$ cat src/rtl/mem_bus_pkg.sv
// Shared types and constants for the memory bus unit.
// MEM_TIMEOUT_EN (optional) enables the transaction timeout in mem_bus_unit.
package mem_bus_pkg;

   localparam int WORD_W      = 16;
   localparam int TIMEOUT_CYC = 16;
   localparam int TMR_W       = $clog2(TIMEOUT_CYC);

   typedef logic [WORD_W-1:0] word_t;

   typedef enum logic [1:0] {
      IDLE = 2'd0,
      RD   = 2'd1,
      WR   = 2'd2
   } state_e;

endpackage

$ cat src/rtl/mem_timeout_ctr.sv
// Down-counter that flags expiry after TIMEOUT_CYC consecutive counting cycles.
// Only instantiated when MEM_TIMEOUT_EN is defined.
module mem_timeout_ctr
   import mem_bus_pkg::*;
(
   input  logic clk,
   input  logic rst_n,
   input  logic count_i,
   input  logic clear_i,
   output logic expire_o
);

   localparam logic [TMR_W-1:0] CNT_INIT = TMR_W'(TIMEOUT_CYC - 1);

   logic [TMR_W-1:0] cnt_q, cnt_d;

   always_comb begin
      cnt_d = cnt_q;
      if (clear_i) begin
         cnt_d = CNT_INIT;
      end else if (count_i && (cnt_q != '0)) begin
         cnt_d = cnt_q - TMR_W'(1);
      end
   end

   always_ff @(posedge clk or negedge rst_n) begin
      if (!rst_n) begin
         cnt_q <= CNT_INIT;
      end else begin
         cnt_q <= cnt_d;
      end
   end

   // Terminal count reached on the last permitted waiting cycle.
   assign expire_o = count_i && (cnt_q == '0);

endmodule

$ cat src/rtl/mem_bus_unit.sv
// Memory bus unit: MAR/MDR registers, datapath bus drive and a req/ack memory port.
// Define MEM_TIMEOUT_EN to abort stalled transactions and raise the sticky err flag.
//
// state | meaning
// IDLE  | no transaction; strobes load MAR/MDR and may start a transfer
// RD    | read outstanding, mem_req high, MDR captures mem_rdata on ack
// WR    | write outstanding, mem_req and mem_we high
module mem_bus_unit
   import mem_bus_pkg::*;
(
   input  logic              clk,
   input  logic              rst_n,
   input  logic              wmar,
   input  logic              rmar,
   input  logic              wmdr,
   input  logic              rmdr,
   input  logic              in_mdr1,
   input  logic              in_mdr2,
   input  logic              out_mdr1,
   input  logic              out_mdr2,
   input  logic              rm,
   input  logic              wmem,
   input  logic [WORD_W-1:0] bus_in,
   output logic [WORD_W-1:0] bus_out,
   output logic              bus_oe,
   output logic              busy,
   output logic [WORD_W-1:0] mem_addr,
   output logic [WORD_W-1:0] mem_wdata,
   input  logic [WORD_W-1:0] mem_rdata,
   output logic              mem_req,
   output logic              mem_we,
   input  logic              mem_ack,
   output logic              err
);

   state_e state_q, state_d;
   word_t  mar_q, mar_d;
   word_t  mdr_q, mdr_d;
   word_t  addr_q, addr_d;
   word_t  wdata_q, wdata_d;

   logic idle;
   logic start_wr;
   logic start_rd;
   logic timeout;

   assign idle     = (state_q == IDLE);
   // A simultaneous write request wins; the read is dropped.
   assign start_wr = idle && wmem && rmdr && out_mdr2;
   assign start_rd = idle && rm && in_mdr2 && wmdr && !start_wr;

`ifdef MEM_TIMEOUT_EN
   logic tmo_expire;
   logic err_q, err_d;

   mem_timeout_ctr u_timeout_ctr (
      .clk      (clk),
      .rst_n    (rst_n),
      .count_i  (!idle),
      .clear_i  (idle),
      .expire_o (tmo_expire)
   );

   // An ack in the final waiting cycle still completes the transfer.
   assign timeout = tmo_expire && !mem_ack;
   assign err_d   = err_q || timeout;

   always_ff @(posedge clk or negedge rst_n) begin
      if (!rst_n) begin
         err_q <= 1'b0;
      end else begin
         err_q <= err_d;
      end
   end

   assign err = err_q;
`else
   assign timeout = 1'b0;
   assign err     = 1'b0;
`endif

   always_ff @(posedge clk or negedge rst_n) begin
      if (!rst_n) begin
         state_q <= IDLE;
      end else begin
         state_q <= state_d;
      end
   end

   always_comb begin
      state_d = state_q;
      unique case (state_q)
         IDLE: begin
            if (start_wr) begin
               state_d = WR;
            end else if (start_rd) begin
               state_d = RD;
            end
         end
         RD, WR: begin
            if (mem_ack || timeout) begin
               state_d = IDLE;
            end
         end
         default: state_d = IDLE;
      endcase
   end

   // mem_req/mem_we come straight from the state register so they never glitch.
   always_comb begin
      mem_req   = (state_q != IDLE);
      mem_we    = (state_q == WR);
      mem_addr  = addr_q;
      mem_wdata = wdata_q;
      busy      = rst_n && (start_wr || start_rd || !idle);
   end

   always_comb begin
      mar_d   = mar_q;
      mdr_d   = mdr_q;
      addr_d  = addr_q;
      wdata_d = wdata_q;
      if (idle) begin
         if (wmar) begin
            mar_d = bus_in;
         end
         if (wmdr && in_mdr1) begin
            mdr_d = bus_in;
         end
         if (start_wr) begin
            addr_d  = mar_q;
            wdata_d = mdr_q;
         end else if (start_rd) begin
            addr_d = rmar ? mar_q : bus_in;
         end
      end else if ((state_q == RD) && mem_ack) begin
         mdr_d = mem_rdata;
      end
   end

   always_ff @(posedge clk or negedge rst_n) begin
      if (!rst_n) begin
         mar_q   <= '0;
         mdr_q   <= '0;
         addr_q  <= '0;
         wdata_q <= '0;
      end else begin
         mar_q   <= mar_d;
         mdr_q   <= mdr_d;
         addr_q  <= addr_d;
         wdata_q <= wdata_d;
      end
   end

   // MDR drive has priority; MAR is only driven when no memory access is requested.
   always_comb begin
      bus_out = '0;
      bus_oe  = 1'b0;
      if (rst_n) begin
         if (rmdr && out_mdr1) begin
            bus_out = mdr_q;
            bus_oe  = 1'b1;
         end else if (rmar && !rm && !wmem) begin
            bus_out = mar_q;
            bus_oe  = 1'b1;
         end
      end
   end

endmodule
$ cat config.mk
export PLATFORM = asap7
export DESIGN_NAME = mem_bus_unit
export DESIGN_NICKNAME = d
export VERILOG_FILES = /design/src/rtl/mem_bus_pkg.sv /design/src/rtl/mem_timeout_ctr.sv /design/src/rtl/mem_bus_unit.sv
export SDC_FILE = /design/constraint.sdc
export NUM_CORES = 1
export LEC_CHECK = 0
export BUFFER_PORTS_ARGS = -buffer_cell BUFx3_ASAP7_75t_R
export CAP_MARGIN = 25
export CORE_MARGIN = 1
export CORE_UTILIZATION = 39
export CORNER = BC
export DETAILED_ROUTE_END_ITERATION = 12
export PLACE_DENSITY = 0.75
export SYNTH_ARGS = -nofsm -noshare
export SYNTH_HDL_FRONTEND = slang
export SYNTH_HIERARCHICAL = 1
export SYNTH_MINIMUM_KEEP_SIZE = 0
export SYNTH_SLANG_ARGS = --single-unit
$ cat constraint.sdc
# times in ps, capacitances in fF
create_clock -name clk -period 220 [get_ports clk]
set_input_delay 22 -clock clk [delete_from_list [all_inputs] [get_ports clk]]
set_output_delay 22 -clock clk [all_outputs]
set_load 0.5 [all_outputs]
After elaboration in Yosys (flattened, before gate mapping)
Cells that the tools add are included.
Widths: inputs -> output; s select.
- muxes and demuxes: 16
- reductions and logical operators: 29
- eq/ne operators: 5
- operators with widths (cell ; count):
    $mux 16 ; 9
    $logic_and 1x1->1 ; 13
    $reduce_and 2->1 ; 5
    $mux 2 ; 3
    $reduce_bool 2->1 ; 3
    $logic_not 1->1 ; 4
    $pmux 2 s2 ; 1
    $mux 1 ; 3
    $ne 3x1->1 const B ; 1
    $eq 2x1->1 const B ; 1
    $eq 2x2->1 const B ; 1
    $logic_not 2->1 ; 1
    $logic_or 1x1->1 ; 2
    $ne 2x1->1 const B ; 1
    $ne 2x2->1 const B ; 1
    $reduce_or 2->1 ; 1
- input bits: 45
- output and inout bits: 53
- word-level logic and storage cells: 55
- bits in registers: 66

Depth between registers and ports, before layout
Gate-level depths: netlist (run 1).
- word-level depth: 9
- depth in mapped cells: 7
- mapped depth without buffers: 4

Worst setup path before layout (run 1)
OpenSTA, ideal clock, no wires.
- path kind: register -> register
- start: reg state_q[0]
- end: reg mdr_q[10]
- setup slack: 45.9 ps
- required time: 205.3 ps
- cell stages (with the launch flop): 8
- path buffers: 3
- arrival: 159.4 ps
- clock period less this slack: 174.1 ps
- library setup time: 14.7 ps
- cells stage by stage: DFFASRHQNx1 > BUFx4f > AND3x1 > AO21x1 > BUFx3 > NAND2x2 > BUFx3 > OA21x2
- cells in the longest elaborated chain, start to end: 4
- elaborated cells between the ends (all ways): 7
- classes of those cells: eq/ne: 2; mux: 1; reduce/logical: 4
- ends and longest elaborated chain (element ; RTL line ; source):
    start: declaration ; mem_bus_unit.sv:36 ; state_e state_q, state_d;
    start signal: assignment ; mem_bus_unit.sv:86 ; state_q <= state_d;
    $eq 2x1->1 ; mem_bus_unit.sv:136 ; end else if ((state_q == RD) && mem_ack) begin
    $logic_and 1x1->1 ; mem_bus_unit.sv:136 ;
    $reduce_bool 2->1 (no line) ; - ;
    $reduce_and 2->1 (no line) ; - ;
    end signal: assignment ; mem_bus_unit.sv:149 ; mdr_q <= mdr_d;
    end: declaration ; mem_bus_unit.sv:38 ; word_t mdr_q, mdr_d;
Several ways; a longest one is shown, not always the timed one.
A chain may end at the register's enable or synchronous reset.

Worst setup path after layout (run 1)
- start: reg state_q[0]
- end: out busy
- cells in the longest elaborated chain, start to end: 9
- elaborated cells between the ends (all ways): 13
- classes of those cells: reduce/logical: 13
- ends and longest elaborated chain (element ; RTL line ; source):
    $logic_not 2->1 * ; mem_bus_unit.sv:47 ; assign idle = (state_q == IDLE);
    $logic_and 1x1->1 (3 in series) ; mem_bus_unit.sv:49 ; assign start_wr = idle && wmem && rmdr && out_mdr2;
    $logic_not 1->1 ; mem_bus_unit.sv:50 ; assign start_rd = idle && rm && in_mdr2 && wmdr && !start_wr;
    $logic_and 1x1->1 ; mem_bus_unit.sv:50 ;
    $logic_or 1x1->1 ; mem_bus_unit.sv:115 ; busy = rst_n && (start_wr || start_rd || !idle);
    $logic_or 1x1->1 * ; mem_bus_unit.sv:115 ;
    $logic_and 1x1->1 * ; mem_bus_unit.sv:115 ;
    end: declaration ; mem_bus_unit.sv:26 ; output logic busy,
Every way passes the cells marked *; elsewhere a longest branch is shown, timed or not.

==> impl_metrics.py, run 1 <==
metrics = {
    "timing": {
        "finalHoldViolations": 0,
        "hold_ws_ps": 2.126,
        "rsz0062_at_grt": "no",
        "period_needed_ps": 210.1,
        "setup_violations": 0,
        "setup_tns_ps": 0,
        "maxSlewViolCount": 0,
        "fin_crit_sh_pct": 95.51,
        "relSlewSlack_pct": 70.65,
        "fmax_mhz": 4759,
        "fin_worst_skew_ps": 2.116,
        "worst_slack_ps": 9.889,
        "worst_slew_pin_slew_ps": 93.93,
    },
    "synth": {
        "yosys_warnings": 32,
        "yosysTopAreaCellShare_pct": 48.89,
        "netlist_area_um2": 51.18,
        "synthCells": 376,
        "synthTopCellsByArea": "DFFASRHQNx1 49%, AO21x1 8.5%, OA21x2 6.4%, AND3x1 6.2%, INVx1 5.9%",
        "synth_comb_area_leader": "compound AO/OA/AOI/OAI gates",
        "synth_compound_area_share_pct": 24.07,
        "synth_area_per_cell_um2": 0.1361,
        "ys_seq_elements": 66,
        "yosys.area_share.simple_pct": 16.78,
        "yosys.area.top_type": "DFFASRHQNx1",
        "ys_seq_area_share_pct": 48.89,
        "synth_fa_ha_area_share_pct": 0,
        "synth.distinct_cells": 25,
        "synth_xor_xnor_area_share_pct": 0,
    },
    "power_and_ir_drop": {
        "vdd_drop_max_mv": 5.759,
        "total_power_mw": 1.533,
        "p_per_area_nw_per_um2": 23070,
        "p_leak_nw": 32.68,
    },
    "clocking": {
        "path_clk_slew_ps": 15,
        "cts_tree": "done",
        "cts_setup_buffers": 0,
        "hold_buffers": 17,
        "cts_root_buffer": "BUFx4",
        "h-tree-depth": 3,
        "cts_resized": 0,
        "clock_latency_ps": 45,
        "numClockSinks": 66,
        "clockBufferDepth": 2,
        "cts_buffers": 9,
    },
    "critical_path": {
        "path_class": "reg -> out",
        "crit_fanout": 18,
        "cp.required_ps": 198,
        "arrival_ps": 188,
        "endpoint_kind": "primary output",
        "start_kind": "register",
    },
    "grt": {
        "grt.total_usage_pct": 7.625,
        "grt_pass1_wl_um": 1755,
        "grt_max_degree": 67,
        "overflow": 0,
        "grt_pass1_vias": 3734,
    },
    "drt": {
        "post_drt_via_cell_ratio": 6.283,
        "ant_nets": 0,
        "dr.pass1.iters": 4,
        "drc": 0,
        "drtIter0Drc": 110,
        "totalWireLength_um": 1123,
        "wl_per_cell_um": 1.763,
        "vias": 4002,
    },
    "placed_design": {
        "dpl-instance-area_um2": 63.39,
        "place.gp.congestion": 0.6046,
        "pre_cts_slack_ps": 23.39,
        "numPortBuffers": 96,
        "dp_cells": 603,
        "hpwl_um": 875.7,
    },
    "finish": {
        "final_nets": 595,
        "fillerInstances": 712,
        "syn_to_final_growth_pct": 29.91,
        "design_area_um2": 66.48,
        "post_layout_nonfiller_instances": 637,
        "final_util_pct": 51.46,
        "drive_gt1_share_pct": 36.71,
        "n_antenna_cell": 0,
    },
    "floorplan": {
        "die-width_um": 13.46,
        "rows": 42,
        "initial_core_util_pct": 39.61,
        "io_pins": 98,
        "die-area_um2": 181.0,
        "fp.dieH_um": 13.46,
        "core-area_um2": 129.2,
    },
    "run_status": {
        "status": "complete, no violations",
    },
    "hold_path": {
        "hold_path_class": "in -> reg",
    },
    "job": {
        "drv_cap": 0,
    },
}
metal layers:
layer  share of wire, %  track usage (%)  vias up  wire (um)
M1                    -                -     1519          -
M2                   36            16.23     2113        406
M3                   47            14.65      279        528
M4                  9.0            2.285       91        101
M5                  7.7            4.524        0         86
M6                    0                0        0          0
M7                    0                0        -          0
cells in the mapped netlist:
master / instances
INVx1: 69
DFFASRHQNx1: 66
AO21x1: 50
AND3x1: 36
NAND2x1: 34
OA21x2: 32
NOR2x1: 18
BUFx2: 17
OA211x2: 16
AO221x2: 10
AO221x1: 6
BUFx3: 5
AND2x2: 2
AND2x4: 2
BUFx6f: 2
OR3x1: 2
AND3x2: 1
AO21x2: 1
AO32x1: 1
AOI21x1: 1
BUFx4f: 1
INVx2: 1
NAND2x2: 1
TIEHIx1: 1
TIELOx1: 1
state kept, by name, summed over array words and instances (netlist names):
register	flops
mem_addr	16
mdr_q	16
state_q	2
mar_q	16
mem_wdata	16
worst paths after layout:
kind / cells past startpoint / start / to / slack [ps]
max: 5 / state_q[0] / busy / 10
min: 3 / bus_in[2] / mar_q[2] / 2
max reg2reg: 4 / state_q[0] / mdr_q[4] / 15
min reg2reg: 2 / mdr_q[1] / mem_wdata[1] / 46
max in group asynchronous: 4 / rst_n / mem_addr[9] / 160
min in group asynchronous: 3 / rst_n / mem_wdata[2] / 7
cell type report:
class                      count  area [um^2]  share of cell area [%]
tie                           67        2.931                   4.408
tap                           84        2.449                   3.684
inverter                      70        3.076                   4.627
multi-input combinational    213        20.91                   31.45
sequential                    66        25.02                   37.63
timing repair buffer         123        10.72                   16.12
clock buffer                  14        1.385                   2.083
critical path, cell delays in order (launching register included):
cell and delay [ps]:
DFFASRHQNx1 51, AND2x4 20, INVx2 20, OR3x1 27
AND2x2 14, BUFx3 12
cells by family after synthesis:
kind of cell,Yosys count
DFF,66
and+or+nand+nor,96
other,2
buffers and inverters,95
AOI/OAI and AO/OA,117
report_power, final:
group / total (mW) / internal, mW / switching, mW / leakage [nW]
registers: 0.666 / 0.592 / 0.0734 / 7.79
logic: 0.588 / 0.338 / 0.250 / 23.9
clock network: 0.280 / 0.141 / 0.140 / 1.01
total: 1.53 / 1.07 / 0.463 / 32.7
cells in the final DEF (no fill, tap or decap), drive strengths merged:
cell and instances:
AO221 16, OA211 16, NAND2 35, AND2 4
TIEHI 66, BUF 137, INV 70, DFFASRHQN 66
TIELO 1, AOI21 1, AO21 51, AO32 1
OR3 2, AND3 37, OA21 32, NOR2 18
No activity file was read; power rests on OpenSTA's default activity.
==> run 2, diff against run 1 <==
--- a/config.mk
+++ b/config.mk
@@ -10,6 +10,7 @@
 export CORE_MARGIN = 1
 export CORE_UTILIZATION = 39
 export CORNER = BC
+export CTS_BUF_LIST = BUFx8_ASAP7_75t_R
 export DETAILED_ROUTE_END_ITERATION = 12
 export PLACE_DENSITY = 0.75
 export SYNTH_ARGS = -nofsm -noshare
==> run 2 against run 1 <==
Against the previous run:
- global-route usage hardly changed
- core utilization rose by 0.25 points
- largest power group unchanged
- design area grew 0.48%
- final cell count decreased by 0.47%
==> impl_metrics.py, run 2 (synthesized netlist as in run 1, its figures left out) <==
metrics = {
    "run_status": {
        "status": "complete, no violations",
    },
    "power_and_ir_drop": {
        "swShare_pct": 29.38,
        "p_leak_nw": 33.13,
        "intPower_mw": 1.140,
        "p_per_area_nw_per_um2": 24160,
        "vdd_drop_max_mv": 6.795,
        "power_frac_comb_pct": 36.4,
        "p_clk_share_pct": 22.2,
        "pwr-share-seq_pct": 41.4,
        "total_power_mw": 1.614,
        "switching_power_uw": 474.1,
    },
    "drt": {
        "vias": 4019,
        "totalWireLength_um": 1134,
        "post_drt_via_cell_ratio": 6.339,
        "drc": 0,
        "wl_per_cell_um": 1.789,
        "dr.pass1.iters": 4,
        "drtIter0Drc": 91,
        "ant_nets": 0,
    },
    "grt": {
        "grt_pass1_vias": 3746,
        "grt_max_degree": 67,
        "overflow": 0,
        "grt_pass1_wl_um": 1760,
        "grt.total_usage_pct": 7.656,
    },
    "finish": {
        "drive_gt1_share_pct": 35.64,
        "n_antenna_cell": 0,
        "mostFrequentLayoutCell": "BUFx3",
        "final_cell_mix": "103 x BUFx3, 73 x INVx1, 66 x DFFASRHQNx1, 66 x TIEHIx1, 50 x AO21x1",
        "syn_to_final_growth_pct": 30.54,
        "final_nets": 592,
    },
    "critical_path": {
        "arrival_ps": 230,
        "crit_path_start": "state_q[0]",
        "r2r-start": "state_q[0]",
        "crit_fanout": 17,
        "cp.required_ps": 245,
        "start_kind": "register",
        "endpoint_kind": "register",
        "path_class": "reg -> reg",
    },
    "clocking": {
        "clock_latency_ps": 39,
        "clockBufferDepth": 2,
        "path_clk_slew_ps": 10,
        "numClockSinks": 66,
        "cts_resized": 0,
        "h-tree-depth": 3,
        "cts_buffers": 9,
        "cts_root_buffer": "BUFx8",
        "cts_tree": "done",
    },
    "timing": {
        "setup_tns_ps": 0,
        "worst_slew_pin_slew_ps": 94.35,
        "finalHoldViolations": 0,
        "maxSlewViolCount": 0,
        "worst_slack_ps": 14.85,
        "period_needed_ps": 205.1,
        "fin_worst_skew_ps": 1.519,
        "fin_crit_sh_pct": 93.25,
        "rsz0062_at_grt": "no",
        "setup_violations": 0,
        "relSlewSlack_pct": 70.52,
        "fmax_mhz": 4875,
    },
    "floorplan": {
        "rows": 42,
        "io_pins": 98,
        "initial_core_util_pct": 39.61,
        "core-area_um2": 129.2,
        "fp.dieH_um": 13.46,
        "die-area_um2": 181.0,
        "die-width_um": 13.46,
    },
    "placed_design": {
        "place.gp.congestion": 0.6046,
        "numPortBuffers": 96,
        "hpwl_um": 875.7,
        "pre_cts_slack_ps": 23.39,
    },
    "job": {
        "drv_cap": 0,
    },
    "hold_path": {
        "hold_path_class": "in -> async",
    },
}
## run 2: power by group through the flow
| stage | clock [mW] | sequential (mW) | combinational, mW |
|---|---|---|---|
| after floorplan | 0 | 0.668 | 0.386 |
| after global placement | 0 | 0.676 | 0.571 |
| after detailed placement | 0 | 0.677 | 0.578 |
| after CTS | 0.362 | 0.669 | 0.587 |
| after global routing | 0.374 | 0.675 | 0.617 |
| final | 0.359 | 0.668 | 0.587 |
## run 2: layout make-up
cell class	count	area (um^2)
multi-input combinational	213	20.91
timing repair buffer	120	10.50
clock buffer	10	1.750
clock inverter	4	0.1750
inverter	70	3.076
tie	67	2.931
sequential	66	25.02
fill	703	62.40
tap	84	2.449
## run 2: critical path, stage by stage, from the launching register on
cell,delay [ps]
DFFASRHQNx1,50
INVx1,16
AO21x1,49
NAND2x2,43
OA21x2,25
## run 2: worst paths after layout
| check | endpoint | slack [ps] | depth (start not counted) |
|---|---|---|---|
| setup / recovery | mdr_q[4] | 15 | 4 |
| hold / removal | mem_wdata[2] | 2 | 2 |
| setup reg to reg | mdr_q[4] | 15 | 4 |
| hold reg to reg | mem_wdata[1] | 47 | 2 |
| max in group asynchronous | mar_q[10] | 164 | 3 |
| min in group clk | state_q[1] | 3 | 3 |
## run 2: timing repair
| item | CTS | global route |
|---|---|---|
| endpoints found under the hold margin | 16 | 0 |
| setup buffers | 0 | 0 |
| hold buffers | 16 | 0 |
## run 2: metrics by stage
| step | hold slack [ps] | area (um^2) | cells | util (%) |
|---|---|---|---|---|
| 2_1_floorplan | 5.097 | 54.02 | 441 | - |
| 6_report | 2.482 | 66.81 | 634 | 51.70 |
| 3_5_place_dp | 38.09 | 63.39 | 603 | 49.06 |
| 5_1_grt | 1.999 | 66.81 | 634 | 51.70 |
| 3_3_place_gp | 38.16 | 63.39 | 603 | 49.06 |
| 4_1_cts | 1.297 | 66.48 | 633 | 51.46 |
## run 2: routing by layer
metal | share of wire (%) | wire, um | vias up | global-route usage [%]
M1 | - | - | 1513 | -
M2 | 36 | 411 | 2120 | 16.25
M3 | 47 | 529 | 288 | 14.58
M4 | 8.9 | 101 | 98 | 2.308
M5 | 8.0 | 91 | 0 | 4.756
M6 | 0 | 0 | 0 | 0
M7 | 0 | 0 | - | 0
==> run 3, diff against run 2 <==
==> constraint.sdc (replaced) <==
# times in ps, capacitances in fF
create_clock -name clk -period 220 [get_ports clk]
set_input_delay 66 -clock clk [delete_from_list [all_inputs] [get_ports clk]]
set_output_delay 66 -clock clk [all_outputs]
set_load 0.5 [all_outputs]
==> run 3 against run 2 <==
Against the previous run:
- clock power rose by 19%
- design area is 0.85% higher
- routed wire length increased by 2.5%
- sequential cell count is the same
- non-clock buffer count is 8 lower
- die area is the same
- core utilization grew 0.44 points
- worst setup slack lost 27 ps
- sequential share of layout area fell by 0.32 points
- clock skew is 0.25 ps higher
- the run now ends with negative setup slack unresolved
- via count down 2.5%
- count of clock-buffer cells in the layout rose by 3
==> impl_metrics.py, run 3 (synthesized netlist as in run 1, its figures left out) <==
metrics = {
    "run_status": {
        "status": "finished, violations left",
        "failed_checks": "negative setup slack",
    },
    "clocking": {
        "cts_root_buffer": "BUFx8",
        "clockBufferDepth": 2,
        "hold_buffers": 0,
        "h-tree-depth": 3,
        "path_clk_slew_ps": 12,
        "clock_latency_ps": 40,
        "cts_buffers": 9,
        "cts_tree": "done",
        "numClockSinks": 66,
    },
    "finish": {
        "final_util_pct": 52.14,
        "syn_to_final_growth_pct": 31.65,
        "final_cell_mix": "103 x BUFx3, 70 x INVx1, 66 x DFFASRHQNx1, 66 x TIEHIx1, 50 x AO21x1",
        "n_antenna_cell": 0,
        "mostFrequentLayoutCell": "BUFx3",
        "final_nets": 584,
        "design_area_um2": 67.37,
        "drive_gt1_share_pct": 35.66,
    },
    "hold_path": {
        "hold_path_class": "in -> reg",
    },
    "placed_design": {
        "place.gp.congestion": 0.5840,
        "hpwl_um": 892.4,
        "numPortBuffers": 96,
        "pre_cts_slack_ps": -17.90,
        "dpl-instance-area_um2": 64.15,
    },
    "critical_path": {
        "cp_cell_sequence": "BUFx12f > INVx4 > OR3x1 > AOI21x1 > BUFx6f > OA211x2 > BUFx3",
        "path_class": "in -> out",
        "arrival_ps": 166,
        "slowest_stage": "OA211x2",
        "crit_path_max_incr_delay_ps": 22,
        "start_kind": "input port",
        "crit_fanout": 17,
        "cp.required_ps": 154,
        "endpoint_kind": "primary output",
    },
    "power_and_ir_drop": {
        "pwr-share-seq_pct": 39.6,
        "switching_power_uw": 484.7,
        "p_clk_share_pct": 25.4,
        "swShare_pct": 28.70,
        "intPower_mw": 1.204,
        "p_per_area_nw_per_um2": 25070,
        "vdd_drop_max_mv": 7.340,
        "p_leak_nw": 34.35,
        "power_frac_comb_pct": 35.0,
    },
    "drt": {
        "drtIter0Drc": 101,
        "totalWireLength_um": 1162,
        "dr.pass1.iters": 4,
        "post_drt_via_cell_ratio": 6.242,
        "wl_per_cell_um": 1.850,
        "ant_nets": 0,
        "drc": 0,
        "vias": 3920,
    },
    "grt": {
        "overflow": 0,
        "grt_pass1_wl_um": 1825,
        "grt_max_degree": 67,
        "grt.total_usage_pct": 8.067,
        "grt_pass1_vias": 3710,
    },
    "floorplan": {
        "die-area_um2": 181.0,
        "die-width_um": 13.46,
        "io_pins": 98,
        "core-area_um2": 129.2,
        "initial_core_util_pct": 39.61,
        "fp.dieH_um": 13.46,
        "rows": 42,
    },
    "timing": {
        "hold_ws_ps": 39.84,
        "period_needed_ps": 231.9,
        "fmax_mhz": 4312,
        "relSlewSlack_pct": 37.43,
        "setup_tns_ps": -185.0,
        "worst_slew_pin_slew_ps": 200.2,
        "rsz0062_at_grt": "yes",
        "fin_crit_sh_pct": 105.4,
        "fin_worst_skew_ps": 1.766,
        "worst_slack_ps": -11.92,
        "setup_violations": 17,
        "maxSlewViolCount": 0,
        "finalHoldViolations": 0,
    },
    "job": {
        "drv_cap": 0,
    },
}
-- run 3: cell count changes in the layout (fill, tap and decap cells not counted), moves of 2 or more --
cell	change
BUFx6f	+4
INVx1	-3
BUFx2	-16
BUFx8	+3
BUFx4f	+2
-- run 3: final timing paths --
| path | cells after the start | to | startpoint | slack, ps |
|---|---|---|---|---|
| worst max-delay path | 7 | bus_out[14] | rmar | -12 |
| worst min-delay path | 2 | mar_q[6] | bus_in[6] | 40 |
| worst max register to register | 5 | mdr_q[12] | state_q[0] | 35 |
| worst min register to register | 2 | mem_wdata[15] | mdr_q[15] | 47 |
| max in group asynchronous | 3 | state_q[0] | rst_n | 100 |
| min in group asynchronous | 3 | mem_wdata[2] | rst_n | 63 |
-- run 3: timing repair --
action / 4_1_cts / 5_1_grt
gates cloned: 2 / 0
pin swaps: 1 / 0
setup buffers: 1 / 1
resized for setup: 16 / 4
setup endpoints to repair: 18 / 18
-- run 3: stage by stage --
step | power, mW | cells
3_3_place_gp | 1.256 | 609
2_1_floorplan | 1.054 | 441
5_1_grt | 1.750 | 628
6_report | 1.689 | 628
4_1_cts | 1.699 | 628
3_5_place_dp | 1.262 | 609
-- run 3: final cells by class --
| cell class | count | area (um^2) |
|---|---|---|
| Clock buffer | 13 | 2.274 |
| Clock inverter | 3 | 0.1604 |
| Fill cell | 718 | 61.83 |
| Inverter | 70 | 3.164 |
| Multi-Input combinational cell | 213 | 20.97 |
| Sequential cell | 66 | 25.02 |
| Tap cell | 84 | 2.449 |
| Tie cell | 67 | 2.931 |
| Timing Repair Buffer | 112 | 10.41 |
-- run 3: critical path, delay by kind of cell --
| family | cells | cell delay, ps |
|---|---|---|
| AND/OR/NAND/NOR | 1 | 21 |
| AO/OA/AOI/OAI | 2 | 32 |
| buffers and inverters | 4 | 42 |
-- run 3: routing by layer --
metal  up-vias  share of wire [%]  wire (um)  track usage (%)
M1        1499                  -          -                -
M2        2063                 36        421            17.18
M3         265                 47        547            15.42
M4          89                8.4         98            2.285
M5           2                8.1         94            5.035
M6           2                  0          0                0
M7           -                  0          0                0
-- run 3: power by group through the flow --
stage | sequential, mW | combinational [mW] | clock [mW]
after floorplan | 0.668 | 0.386 | 0
after global placement | 0.678 | 0.578 | 0
after detailed placement | 0.679 | 0.583 | 0
after CTS | 0.670 | 0.593 | 0.436
after global routing | 0.676 | 0.621 | 0.453
final | 0.669 | 0.590 | 0.429
